**src/rtl/series_pkg.sv**
```systemverilog
// Shared types and defaults for the series trend monitor.
// Holds the FSM state codes, per-cycle flag classes and the classifier.
package series_pkg;

  typedef enum logic [1:0] {
    S_IDLE    = 2'd0,
    S_RISING  = 2'd1,
    S_FALLING = 2'd2,
    S_FAULT   = 2'd3
  } state_e;

  typedef enum logic [1:0] {
    C_HOLD    = 2'd0,
    C_STEP_UP = 2'd1,
    C_STEP_DN = 2'd2,
    C_ERR     = 2'd3
  } flag_class_e;

  localparam int unsigned RUN_LEN_DEF   = 4;
  localparam int unsigned ERR_LIMIT_DEF = 3;

  // Any jump flag, or more than one flag at once, is an error cycle.
  function automatic flag_class_e classify(
    input logic incr,
    input logic decr,
    input logic error
  );
    flag_class_e c;
    unique case ({error, incr, decr})
      3'b000:  c = C_HOLD;
      3'b010:  c = C_STEP_UP;
      3'b001:  c = C_STEP_DN;
      default: c = C_ERR;
    endcase
    return c;
  endfunction

endpackage

```
**src/rtl/sat_counter.sv**
```systemverilog
// Saturating up-counter with synchronous clear (clear wins over inc).
// Asynchronous active-high reset.
module sat_counter #(
  parameter int unsigned W = 8
) (
  input  logic         clk,
  input  logic         rst,
  input  logic         inc,
  input  logic         clr,
  output logic [W-1:0] count
);

  logic [W-1:0] count_q;
  logic [W-1:0] count_d;

  always_comb begin
    count_d = count_q;
    if (clr) begin
      count_d = '0;
    end else if (inc && (count_q != {W{1'b1}})) begin
      count_d = count_q + 1'b1;
    end
  end

  always_ff @(posedge clk or posedge rst) begin
    if (rst) begin
      count_q <= '0;
    end else begin
      count_q <= count_d;
    end
  end

  assign count = count_q;

endmodule

```
**src/rtl/series_trend_monitor.sv**
```systemverilog
// Tracks rising/falling runs of step flags and latches a sticky
// fault after ERR_LIMIT consecutive error cycles.
module series_trend_monitor
  import series_pkg::*;
#(
  parameter int unsigned RUN_LEN   = RUN_LEN_DEF,
  parameter int unsigned ERR_LIMIT = ERR_LIMIT_DEF
) (
  input  logic       clk,
  input  logic       reset,
  input  logic       incr,
  input  logic       decr,
  input  logic       error,
  input  logic       clear,
  output logic       trend_up,
  output logic       trend_down,
  output logic       fault,
  output logic [7:0] err_total,
  output logic [1:0] state
);

  localparam logic [3:0] RUN_MAX = 4'(RUN_LEN);
  localparam logic [4:0] ERR_MAX = 5'(ERR_LIMIT);

  state_e      state_q, state_d;
  logic [3:0]  run_cnt_q, run_cnt_d;
  logic        trend_up_q, trend_up_d;
  logic        trend_down_q, trend_down_d;
  logic [3:0]  consec_err;
  flag_class_e cls;
  logic        is_err, is_step, fault_hit;

  assign cls     = classify(incr, decr, error);
  assign is_err  = (cls == C_ERR);
  assign is_step = (cls == C_STEP_UP) || (cls == C_STEP_DN);

  // The counter updates this edge too, so compare against its next value.
  assign fault_hit = is_err && (({1'b0, consec_err} + 5'd1) >= ERR_MAX);

  sat_counter #(.W(4)) u_consec_err (
    .clk   (clk),
    .rst   (reset),
    .inc   (is_err),
    .clr   (clear || is_step),
    .count (consec_err)
  );

  sat_counter #(.W(8)) u_err_total (
    .clk   (clk),
    .rst   (reset),
    .inc   (is_err),
    .clr   (clear),
    .count (err_total)
  );

  always_comb begin
    state_d   = state_q;
    run_cnt_d = run_cnt_q;
    if (clear) begin
      state_d   = S_IDLE;
      run_cnt_d = '0;
    end else if (fault_hit) begin
      state_d   = S_FAULT;
      run_cnt_d = '0;
    end else begin
      unique case (state_q)
        S_IDLE: begin
          if (cls == C_STEP_UP) begin
            state_d   = S_RISING;
            run_cnt_d = 4'd1;
          end else if (cls == C_STEP_DN) begin
            state_d   = S_FALLING;
            run_cnt_d = 4'd1;
          end
        end
        S_RISING: begin
          if (cls == C_STEP_UP) begin
            if (run_cnt_q < RUN_MAX) run_cnt_d = run_cnt_q + 4'd1;
          end else if (cls == C_STEP_DN) begin
            state_d   = S_FALLING;
            run_cnt_d = 4'd1;
          end else if (cls == C_ERR) begin
            state_d   = S_IDLE;
            run_cnt_d = '0;
          end
        end
        S_FALLING: begin
          if (cls == C_STEP_DN) begin
            if (run_cnt_q < RUN_MAX) run_cnt_d = run_cnt_q + 4'd1;
          end else if (cls == C_STEP_UP) begin
            state_d   = S_RISING;
            run_cnt_d = 4'd1;
          end else if (cls == C_ERR) begin
            state_d   = S_IDLE;
            run_cnt_d = '0;
          end
        end
        default: begin
          state_d   = S_FAULT;
          run_cnt_d = '0;
        end
      endcase
    end
    trend_up_d   = (state_d == S_RISING)  && (run_cnt_d == RUN_MAX);
    trend_down_d = (state_d == S_FALLING) && (run_cnt_d == RUN_MAX);
  end

  always_ff @(posedge clk or posedge reset) begin
    if (reset) begin
      state_q      <= S_IDLE;
      run_cnt_q    <= '0;
      trend_up_q   <= 1'b0;
      trend_down_q <= 1'b0;
    end else begin
      state_q      <= state_d;
      run_cnt_q    <= run_cnt_d;
      trend_up_q   <= trend_up_d;
      trend_down_q <= trend_down_d;
    end
  end

  assign trend_up   = trend_up_q;
  assign trend_down = trend_down_q;
  assign fault      = (state_q == S_FAULT);
  assign state      = state_q;

endmodule

```
**config.mk**
```make
export PLATFORM = ihp-sg13g2
export DESIGN_NAME = series_trend_monitor
export DESIGN_NICKNAME = d
export VERILOG_FILES = /design/src/rtl/series_pkg.sv /design/src/rtl/sat_counter.sv /design/src/rtl/series_trend_monitor.sv
export SDC_FILE = /design/constraint.sdc
export NUM_CORES = 1
export LEC_CHECK = 0
export BUFFER_PORTS_ARGS = -buffer_cell sg13g2_buf_2
export CAP_MARGIN = 10
export CORE_MARGIN = 25
export CORE_UTILIZATION = 45
export CTS_CLUSTER_SIZE = 6
export DETAILED_ROUTE_END_ITERATION = 8
export HOLD_SLACK_MARGIN = 0.05
export PLACE_DENSITY = 0.66
export SETUP_SLACK_MARGIN = 0.02
export SLEW_MARGIN = 20
export SYNTH_ARGS = -nofsm -noshare
export SYNTH_HDL_FRONTEND = slang
export SYNTH_SLANG_ARGS = --single-unit
```
**constraint.sdc**
```tcl
create_clock -name clk -period 1.3 [get_ports clk]
set_clock_uncertainty 0.15 [all_clocks]
set_input_delay 0.065 -clock clk [delete_from_list [all_inputs] [get_ports clk]]
set_output_delay 0.065 -clock clk [all_outputs]
set_load 0.05 [all_outputs]
```
==> results_dict.tcl, run 1 <==
set metrics [dict create \
    status "finished, final reports clean" \
    finalSetupViolations 0 \
    chipWidth_um 119 \
    tritoncts.num_buffers 5 \
    power.density_cell_area_nw_per_um2 519 \
    cp_data_arrival_time_ns 1.11 \
    wl_um 3800 \
    yosys_synthesis_warning_count 1 \
    totalNegativeSetupSlack_ns 0 \
    global_route.usage.metal3_pct 5.67 \
    dr.first_iter.drc_count 104 \
    critPathLaunchType "flop" \
    gr-total-overflow 0 \
    hpwl_after_detailed_placement_um 2970 \
    rows 17 \
    grtUsageTotal_pct 3.91 \
    syn_inst 133 \
    tap-cell-count 0 \
    ys_types 28 \
    placed_cell_count 156 \
    drv_fanout 0 \
    critical_path.max_fanout 6 \
    fmax_mhz 827 \
    floorplan.die_area_um2 14200 \
    cap_viol_max_count 0 \
    use_metal4_pct 0.0661 \
    cellLeakagePower_uw 0.134 \
    ctsRootBufferMaster "sg13g2_buf_2" \
    post_drt_wl_per_cell_um 22.7 \
    drtPass1Iterations 4 \
    num-nets-final 172 \
    critPathBufInv 0 \
    worst_pin_slew_ns 0.232 \
    grt_setup_unrepaired "yes" \
    finalWorstPathRequiredPeriod_ns 1.21 \
    ff2ff_path_depth 5 \
    postSynthRegisterBits 20 \
    area_of_the_multi_input_gates_um2 1010 \
    effective_utilization_at_floorplan_pct 48.9 \
    vias_per_cell 6.14 \
    largest_net_degree_at_the_start_of_global_routing 9 \
    min-delay-path-class "primary input to asynchronous set/reset pin" \
    setup.worst_path.class "flop to flop" \
    placed_cell_area_um2 2270 \
    layoutNonFillerInstCount 167 \
    worst_path_max_delay_cell "sg13g2_dfrbpq_1" \
    synthDominantCellAreaShare_pct 45.5 \
    antenna_violating_nets_post_route 0 \
    avgSynthCellArea_um2 16.2 \
    globalplace.congestion 0.494 \
    path_delay_family "simple AND/OR/NAND/NOR gates" \
    timing.final.hold_violations 0 \
    post_synth_main_area_contributors "sg13g2_dfrbpq_1 (45%), sg13g2_nor2_1 (5.1%), sg13g2_a21oi_1 (5.1%)" \
    synth_sequential_area_ratio_pct 45.5 \
    timing.critical_path.cells "nand2b_1 > o21ai_1 > a221oi_1 > or3_1 > nor4_1" \
    top_usage_layer "Metal2" \
    design_area_um2 2400 \
    slew_violations 0 \
    synth_top_cell_by_area "sg13g2_dfrbpq_1" \
    die_h_um 119 \
    clk_pin_slew_ns 0.07 \
    cts_tree "done" \
    worstSkewPairLatency_ns 0.20 \
    global_route.usage.metal2_pct 10.5 \
    vias 1026 \
    r2r-end "trend_up" \
    first_pass_grt_wire_length_um 6110 \
    cts.path.max_buffers 2 \
    grt_pass1_vias 1010 \
    layout.cells.most_common_list "sg13g2_buf_2 (23), sg13g2_dfrbpq_1 (18), sg13g2_nor2_1 (14), sg13g2_buf_1 (14), sg13g2_a21oi_1 (11)" \
    layout_commonest_cell "sg13g2_buf_2" \
    mappedNetlistArea_um2 2160 \
    regToRegStartpoint "run_cnt_q[3]" \
    totalPowerFinal_uw 1240 \
    cts_sinks 20 \
    numPortBuffers 18 \
    worst_slew_margin_rel_pct 90.8 \
    critical-path-max-stage-delay_ns 0.23 \
    filler_cell_count 261 \
    timing.critical_path.required_ns 1.20 \
    min_period_over_period_pct 93.1 \
    worst-r2r-setup-slack_ns 0.09 \
    ios 19 \
    worst_setup_path_end_kind "flop" \
    htreeDepth 2 \
    count_of_inserted_antenna_diode_cells 0 \
    syn_nets 139 \
    syn2layout_area_growth_pct 11.1 \
    final_layout_size_suffix_gt1_share_pct 19.8 \
    postCtsSetupRepairBufs 0 \
    remaining_drc_errors 0 \
    power.ir.vdd_worst_mv 5.06 \
    seq_area_um2 983 \
    grt_antenna_before_repair 0 \
    core_um2 4410 \
]
-- worst max-delay path by stage --
| stage | slack (ns) | from | end | cells past startpoint |
|---|---|---|---|---|
| CTS | 0.09 | incr | state[1] | 6 |
| finish | 0.09 | run_cnt_q[3] | trend_up | 5 |
| global placement | 0.12 | decr | trend_up | 7 |
| detailed placement | 0.11 | decr | trend_up | 7 |
| floorplan | 0.05 | state[0] | trend_down | 6 |
| global route | 0.01 | run_cnt_q[3] | trend_up | 5 |
-- layout make-up --
cell class | count | area share, %
inverters | 7 | 1.59
repair buffers | 32 | 12.2
multi-input cells | 100 | 42.3
flip-flops and latches | 20 | 41.1
clock buffers | 8 | 2.80
-- cells in the mapped netlist --
cell             number
sg13g2_nor4_1         3
sg13g2_a221oi_1       2
sg13g2_inv_1          7
sg13g2_xnor2_1        2
sg13g2_nor3_1         6
sg13g2_or3_1          3
sg13g2_and2_1         4
sg13g2_or4_1          1
sg13g2_and4_1         5
sg13g2_a21o_1         1
sg13g2_a21oi_1       12
sg13g2_o21ai_1        9
sg13g2_nor2_1        15
sg13g2_buf_4          2
sg13g2_buf_1          2
sg13g2_dfrbpq_1      20
sg13g2_and3_1         4
sg13g2_xor2_1         3
sg13g2_nand3b_1       2
sg13g2_a21oi_2        1
sg13g2_nand2b_1       3
sg13g2_nand2_1        8
sg13g2_nor2b_1        3
sg13g2_nand3_1        8
sg13g2_nand4_1        1
sg13g2_buf_16         2
sg13g2_or4_2          2
sg13g2_or2_2          2
-- timing repair --
| item | CTS | global route |
|---|---|---|
| hold endpoints to repair | 11 | 0 |
| resized for setup | 0 | 3 |
| hold buffers | 3 | 0 |
| endpoints found under the setup margin | 0 | 4 |
-- registers in the layout, indices dropped and copies added (netlist names) --
name / cells
run_cnt_q: 4
trend_up: 1
trend_down: 1
u_err_total.count: 8
u_consec_err.count: 4
state: 2
-- routing by layer --
| layer | vias up | part of all wire, % | wire [um] |
|---|---|---|---|
| Metal1 | 550 | - | - |
| Metal2 | 451 | 54 | 2070 |
| Metal3 | 25 | 42 | 1580 |
| Metal4 | 0 | 3.9 | 148 |
| Metal5 | - | 0 | 0 |
-- where the power goes --
group	total [uW]	internal [uW]	switching, uW
registers	866	851	15.5
logic	135	52.3	82.5
clock network	242	102	139
-- metrics by stage --
stage	util (%)	hold slack, ns	setup slack [ns]
floorplan	-	0.0525	0.0484
detailed placement	51.4	0.0778	0.110
global route	54.3	0.0528	0.0121
global placement	51.4	0.0756	0.123
CTS	54.1	0.0518	0.0910
finish	54.3	0.0526	0.0901
-- logic make-up (layout without fill, tap and decap cells) --
logic type      Yosys count  count (layout)  share of synthesized area (%)
flops                    20              20                           45.5
compound gates           25              25                           11.4
xor+xnor                  5               5                           3.37
buf+inv                  13              47                           8.00
simple gates             70              70                           31.7
No activity file was read; power rests on OpenSTA's default activity.
==> run 2: changes to the inputs <==
- BUFFER_PORTS_ARGS: -buffer_cell sg13g2_buf_2 -> -buffer_cell sg13g2_buf_4
- PLACE_DENSITY: 0.66 -> 0.69
- clock period: 1.3 -> 1 ns (I/O delays scaled with it)
==> run 2 against run 1 <==
  * The run now ends with negative hold slack, negative setup slack unresolved
  * Global-route usage grew 0.92 points
  * Register-to-register slack got worse by 0.31 ns
  * Die area unchanged
  * Critical path type unchanged
  * Largest power group unchanged
==> results_dict.tcl, run 2 (synthesis gave the netlist of run 1 again) <==
set metrics [dict create \
    gr-total-overflow 0 \
    finalSetupViolations 8 \
    drv_fanout 0 \
    timing.final.hold_violations 4 \
    remaining_drc_errors 0 \
    fmax_mhz 822 \
    floorplan.die_area_um2 14200 \
    slew_violations 0 \
    share_of_total_power_in_sequential_cells_pct 65.0 \
    final_layout_size_suffix_gt1_share_pct 31.2 \
    totalPowerFinal_uw 1730 \
    dr.first_iter.drc_count 154 \
    placed_cell_count 193 \
    globalplace.congestion 0.485 \
    num-nets-final 220 \
    timing.critical_path.cells "buf_8 > buf_2 > nor2b_2 > nor4_2 > nand2b_1 > nand2_2 > nor4_2" \
    critPathBufInv 2 \
    critical-path-max-stage-delay_ns 0.24 \
    grt_antenna_before_repair 0 \
    ios 19 \
    metal2_length_um 2940 \
    failed_checks "negative hold slack, negative setup slack" \
    worst_pin_slew_ns 0.201 \
    layoutNonFillerInstCount 215 \
    ff2ff_path_depth 7 \
    grt_pass1_vias 1226 \
    design_area_um2 3080 \
    vias 1273 \
    cts_hold_buffers 4 \
    filler_cell_count 206 \
    worst_setup_path_end_kind "flop" \
    first_pass_grt_wire_length_um 7670 \
    status "finished with violations" \
    critical_path.most_common_cell "sg13g2_nor4_2" \
    top_routing_layer_used "Metal4" \
    intPower_uw 1370 \
    largest_net_degree_at_the_start_of_global_routing 9 \
    worst_slew_margin_rel_pct 92.0 \
    wl_um 4970 \
    cp_data_arrival_time_ns 1.12 \
    worst_path_max_delay_cell "sg13g2_dfrbpq_2" \
    finalWorstPathRequiredPeriod_ns 1.22 \
    post_drt_wl_per_cell_um 23.1 \
    critical_path.max_fanout 5 \
    setup.worst_path.class "flop to flop" \
    clk_pin_slew_ns 0.09 \
    power.density_cell_area_nw_per_um2 560 \
    totalNegativeSetupSlack_ns -0.885 \
    max_reg_flops 8 \
    cts.path.max_buffers 2 \
    vias_per_cell 5.92 \
    ctsRootBufferMaster "sg13g2_buf_2" \
    layout.cells.most_common_list "sg13g2_buf_1 (51), sg13g2_buf_4 (17), sg13g2_nor2_1 (14)" \
    cts_sinks 20 \
    grt_setup_unrepaired "yes" \
    combPwrFrac_pct 16.2 \
    chipWidth_um 119 \
    core_um2 4410 \
    path_delay_family "simple AND/OR/NAND/NOR gates" \
    antenna_violating_nets_post_route 0 \
    numPortBuffers 18 \
    switchingPower_uw 353 \
    hpwl_after_detailed_placement_um 3390 \
    grtUsageTotal_pct 4.83 \
    effective_utilization_at_floorplan_pct 48.9 \
    clockPowerShare_pct 18.8 \
    power.ir.vdd_worst_mv 3.11 \
    min-delay-path-class "primary input to flop" \
    syn2layout_area_growth_pct 43.1 \
    count_of_inserted_antenna_diode_cells 0 \
    cts_tree "done" \
    min_period_over_period_pct 122 \
    cellLeakagePower_uw 0.108 \
    rows 17 \
    worstSkewPairLatency_ns 0.21 \
    cap_viol_max_count 0 \
    timing.critical_path.required_ns 0.90 \
    fraction_of_power_spent_switching_nets_pct 20.4 \
    setup_ws_ns -0.217 \
    worstSetupPathDepth 7 \
    drtPass1Iterations 4 \
    layout_commonest_cell "sg13g2_buf_1" \
    route.metal4.wl_um 226 \
    critPathLaunchType "flop" \
    tritoncts.num_buffers 5 \
    htreeDepth 2 \
    min_path_cells 2 \
    tap-cell-count 0 \
    worst_slack_on_hold_paths_ns -0.140 \
    die_h_um 119 \
    placed_cell_area_um2 2710 \
    wl_metal3_um 1810 \
]
-- run 2: cell types whose count changed in the layout (fill, tap and decap cells not counted), moves of 4 or more --
cell	change
sg13g2_dfrbpq_2	+10
sg13g2_nand2_2	+4
sg13g2_nand2_1	-4
sg13g2_buf_4	+17
sg13g2_buf_2	-14
sg13g2_buf_8	+6
sg13g2_dfrbpq_1	-10
sg13g2_buf_1	+37
-- run 2: worst paths after layout --
check                                       from  slack [ns]               endpoint
setup reg to reg                        state[1]       -0.22               trend_up
setup / recovery                        state[1]       -0.22               trend_up
hold reg to reg            u_consec_err.count[0]        0.21  u_consec_err.count[0]
hold / removal                             clear       -0.14   u_err_total.count[0]
min in group asynchronous                  reset        0.41  u_consec_err.count[1]
max in group asynchronous                  reset        0.05               state[0]
-- run 2: layer usage --
layer   up-vias  GRT usage [%]
Metal1      647              -
Metal2      587           13.9
Metal3       39           6.20
Metal4        0          0.165
Metal5        -              0
-- run 2: final cells by class --
| cell class | instances | area [um2] | area share, % |
|---|---|---|---|
| inverter | 7 | 38.1 | 1.24 |
| timing repair buffer | 80 | 884 | 28.6 |
| multi-input combinational | 100 | 1090 | 35.5 |
| clock buffer | 8 | 67.1 | 2.18 |
| sequential | 20 | 1000 | 32.5 |
-- run 2: power by group through the flow --
stage	Clock [uW]	Sequential [uW]	Combinational [uW]
finish	325	1120	280
global route	367	1120	304
CTS	330	1120	255
detailed placement	0	1140	231
global placement	0	1140	225
floorplan	0	1170	113
-- run 2: timing repair --
| action | CTS | global route |
|---|---|---|
| gates resized for setup | 10 | 14 |
| pin swaps | 8 | 6 |
| endpoints found under the setup margin | 11 | 17 |
| hold endpoints to repair | 18 | 5 |
| setup buffers | 9 | 4 |
-- run 2: metrics by stage --
stage	util [%]	worst slack, ns
floorplan	-	-0.192
global placement	61.4	-0.125
detailed placement	61.4	-0.158
CTS	67.1	-0.140
global route	69.9	-0.275
finish	69.9	-0.217
==> run 3: changes to the inputs <==
- PLACE_DENSITY: 0.69 -> 0.66
- clock period: 1 -> 1.55 ns (I/O delays scaled with it)
==> run 3 against run 2 <==
  * The run now ends clean
  * Sequential power down 35%
  * Critical endpoint is now trend_down
  * Global-route usage down 0.90 points
  * Wire length shrank 26%
  * Sequential share of layout area up 7.7 points
  * Largest power group unchanged
  * Worst setup slack gained 0.34 ns
  * Sequential cell count is the same
==> results_dict.tcl, run 3 (synthesis gave the netlist of run 1 again) <==
set metrics [dict create \
    fraction_of_power_spent_switching_nets_pct 18.2 \
    first_pass_grt_wire_length_um 6270 \
    filler_cell_count 252 \
    worst-r2r-setup-slack_ns 0.29 \
    share_of_total_power_in_sequential_cells_pct 72.0 \
    clockPowerShare_pct 16.4 \
    worstSkewPairLatency_ns 0.19 \
    cap_viol_max_count 0 \
    grt_pass1_vias 1044 \
    layout.cells.most_common_list "sg13g2_dfrbpq_1 (20), sg13g2_buf_4 (18), sg13g2_nor2_1 (15)" \
    globalplace.congestion 0.486 \
    path_delay_family "buffers and inverters" \
    power.density_cell_area_nw_per_um2 416 \
    remaining_drc_errors 0 \
    dp_worst_setup_slack_ns 0.287 \
    critPathBufInv 3 \
    setup_ws_ns 0.125 \
    finalSetupViolations 0 \
    intPower_uw 829 \
    dr.first_iter.drc_count 115 \
    slew_violations 0 \
    grt_setup_unrepaired "no" \
    htreeDepth 2 \
    num-nets-final 168 \
    timing.critical_path.cells "dlygate4sd3_1 > buf_4 > buf_1 > nand3b_1 > o21ai_1 > a221oi_1 > or3_1 > nor4_1" \
    grtUsageTotal_pct 3.92 \
    die_h_um 119 \
    critPathLaunchType "primary input" \
    drv_fanout 0 \
    critical-path-max-stage-delay_ns 0.35 \
    totalNegativeSetupSlack_ns 0 \
    post_drt_wl_per_cell_um 22.9 \
    cts.path.max_buffers 2 \
    cellLeakagePower_uw 0.134 \
    totalPowerFinal_uw 1010 \
    finalWorstPathRequiredPeriod_ns 1.42 \
    final_layout_size_suffix_gt1_share_pct 17.5 \
    setup.worst_path.class "primary input to flop" \
    ctsRootBufferMaster "sg13g2_buf_2" \
    timing.critical_path.required_ns 1.45 \
    core_um2 4410 \
    tritoncts.num_buffers 5 \
    vias 1009 \
    worst_slack_on_hold_paths_ns 0.0937 \
    cts_tree "done" \
    chipWidth_um 119 \
    layout_commonest_cell "sg13g2_dfrbpq_1" \
    ios 19 \
    count_of_inserted_antenna_diode_cells 0 \
    timing.final.hold_violations 0 \
    status "finished, final reports clean" \
    floorplan.die_area_um2 14200 \
    drtPass1Iterations 4 \
    fmax_mhz 702 \
    worst_pin_slew_ns 0.217 \
    combPwrFrac_pct 11.6 \
    grt_antenna_before_repair 0 \
    antenna_violating_nets_post_route 0 \
    effective_utilization_at_floorplan_pct 48.9 \
    worst_path_max_delay_cell "sg13g2_dlygate4sd3_1" \
    worst_setup_path_end_kind "flop" \
    power.ir.vdd_worst_mv 2.87 \
    cp_data_arrival_time_ns 1.33 \
    tap-cell-count 0 \
    wl_um 3660 \
    numPortBuffers 18 \
    max_reg_flops 8 \
    rows 17 \
    switchingPower_uw 184 \
    route.metal4.wl_um 54 \
    vias_per_cell 6.31 \
    critical_path.max_fanout 8 \
    wl_metal3_um 1550 \
    worst_slew_margin_rel_pct 91.3 \
    metal2_length_um 2060 \
    min_period_over_period_pct 91.9 \
    hpwl_after_detailed_placement_um 2860 \
    post_cts_resize_count 0 \
    cts_sinks 20 \
    largest_net_degree_at_the_start_of_global_routing 9 \
    min-delay-path-class "primary input to asynchronous set/reset pin" \
    syn2layout_area_growth_pct 13.0 \
    clk_pin_slew_ns 0.06 \
    gr-total-overflow 0 \
]
run 3: cell types whose count changed in the layout (fill, tap and decap cells not counted), sizes merged:
cell / change
buf: -55
run 3: path summary, 6_finish.rpt:
kind                                           start  cells past startpoint                    end
worst max-delay path                            incr                      8             trend_down
worst min-delay path                           reset                      2  u_consec_err.count[1]
worst max register to register              state[0]                      5             trend_down
worst min register to register  u_err_total.count[4]                      2   u_err_total.count[4]
max in group asynchronous                      reset                      3           run_cnt_q[0]
min in group clk                                decr                      5           run_cnt_q[1]
run 3: cell type report:
cell class | instances | area [um2] | area share (%)
Sequential cell | 20 | 980 | 40.2
Timing Repair Buffer | 28 | 370 | 15.2
Multi-Input combinational cell | 100 | 1000 | 41.2
Inverter | 7 | 38.1 | 1.56
Clock buffer | 5 | 45.4 | 1.86
run 3: power groups by stage:
| stage | registers (uW) | clock network, uW | logic [uW] |
|---|---|---|---|
| after detailed placement | 740 | 0 | 112 |
| final | 729 | 166 | 118 |
| after floorplan | 752 | 0 | 71.5 |
| after CTS | 729 | 172 | 118 |
| after global placement | 739 | 0 | 110 |
| after global routing | 730 | 189 | 130 |
run 3: metal layers:
layer | GRT usage [%] | share of wire, % | vias up
Metal3 | 5.74 | 42 | 14
Metal1 | - | - | 537
Metal5 | 0 | 0 | -
Metal4 | 0 | 1.5 | 0
Metal2 | 10.5 | 56 | 458
run 3: per-stage QoR:
step,utilization [%],cells,cell area (um2)
finish,55.2,160,2440
global route,55.2,160,2440
CTS,55.2,160,2440
detailed placement,52.7,151,2330
global placement,52.7,151,2330
floorplan,-,133,2160
run 3: timing repair:
item,4_1_cts,5_1_grt
hold endpoints to repair,9,0
setup buffers,0,0
hold buffers,4,0
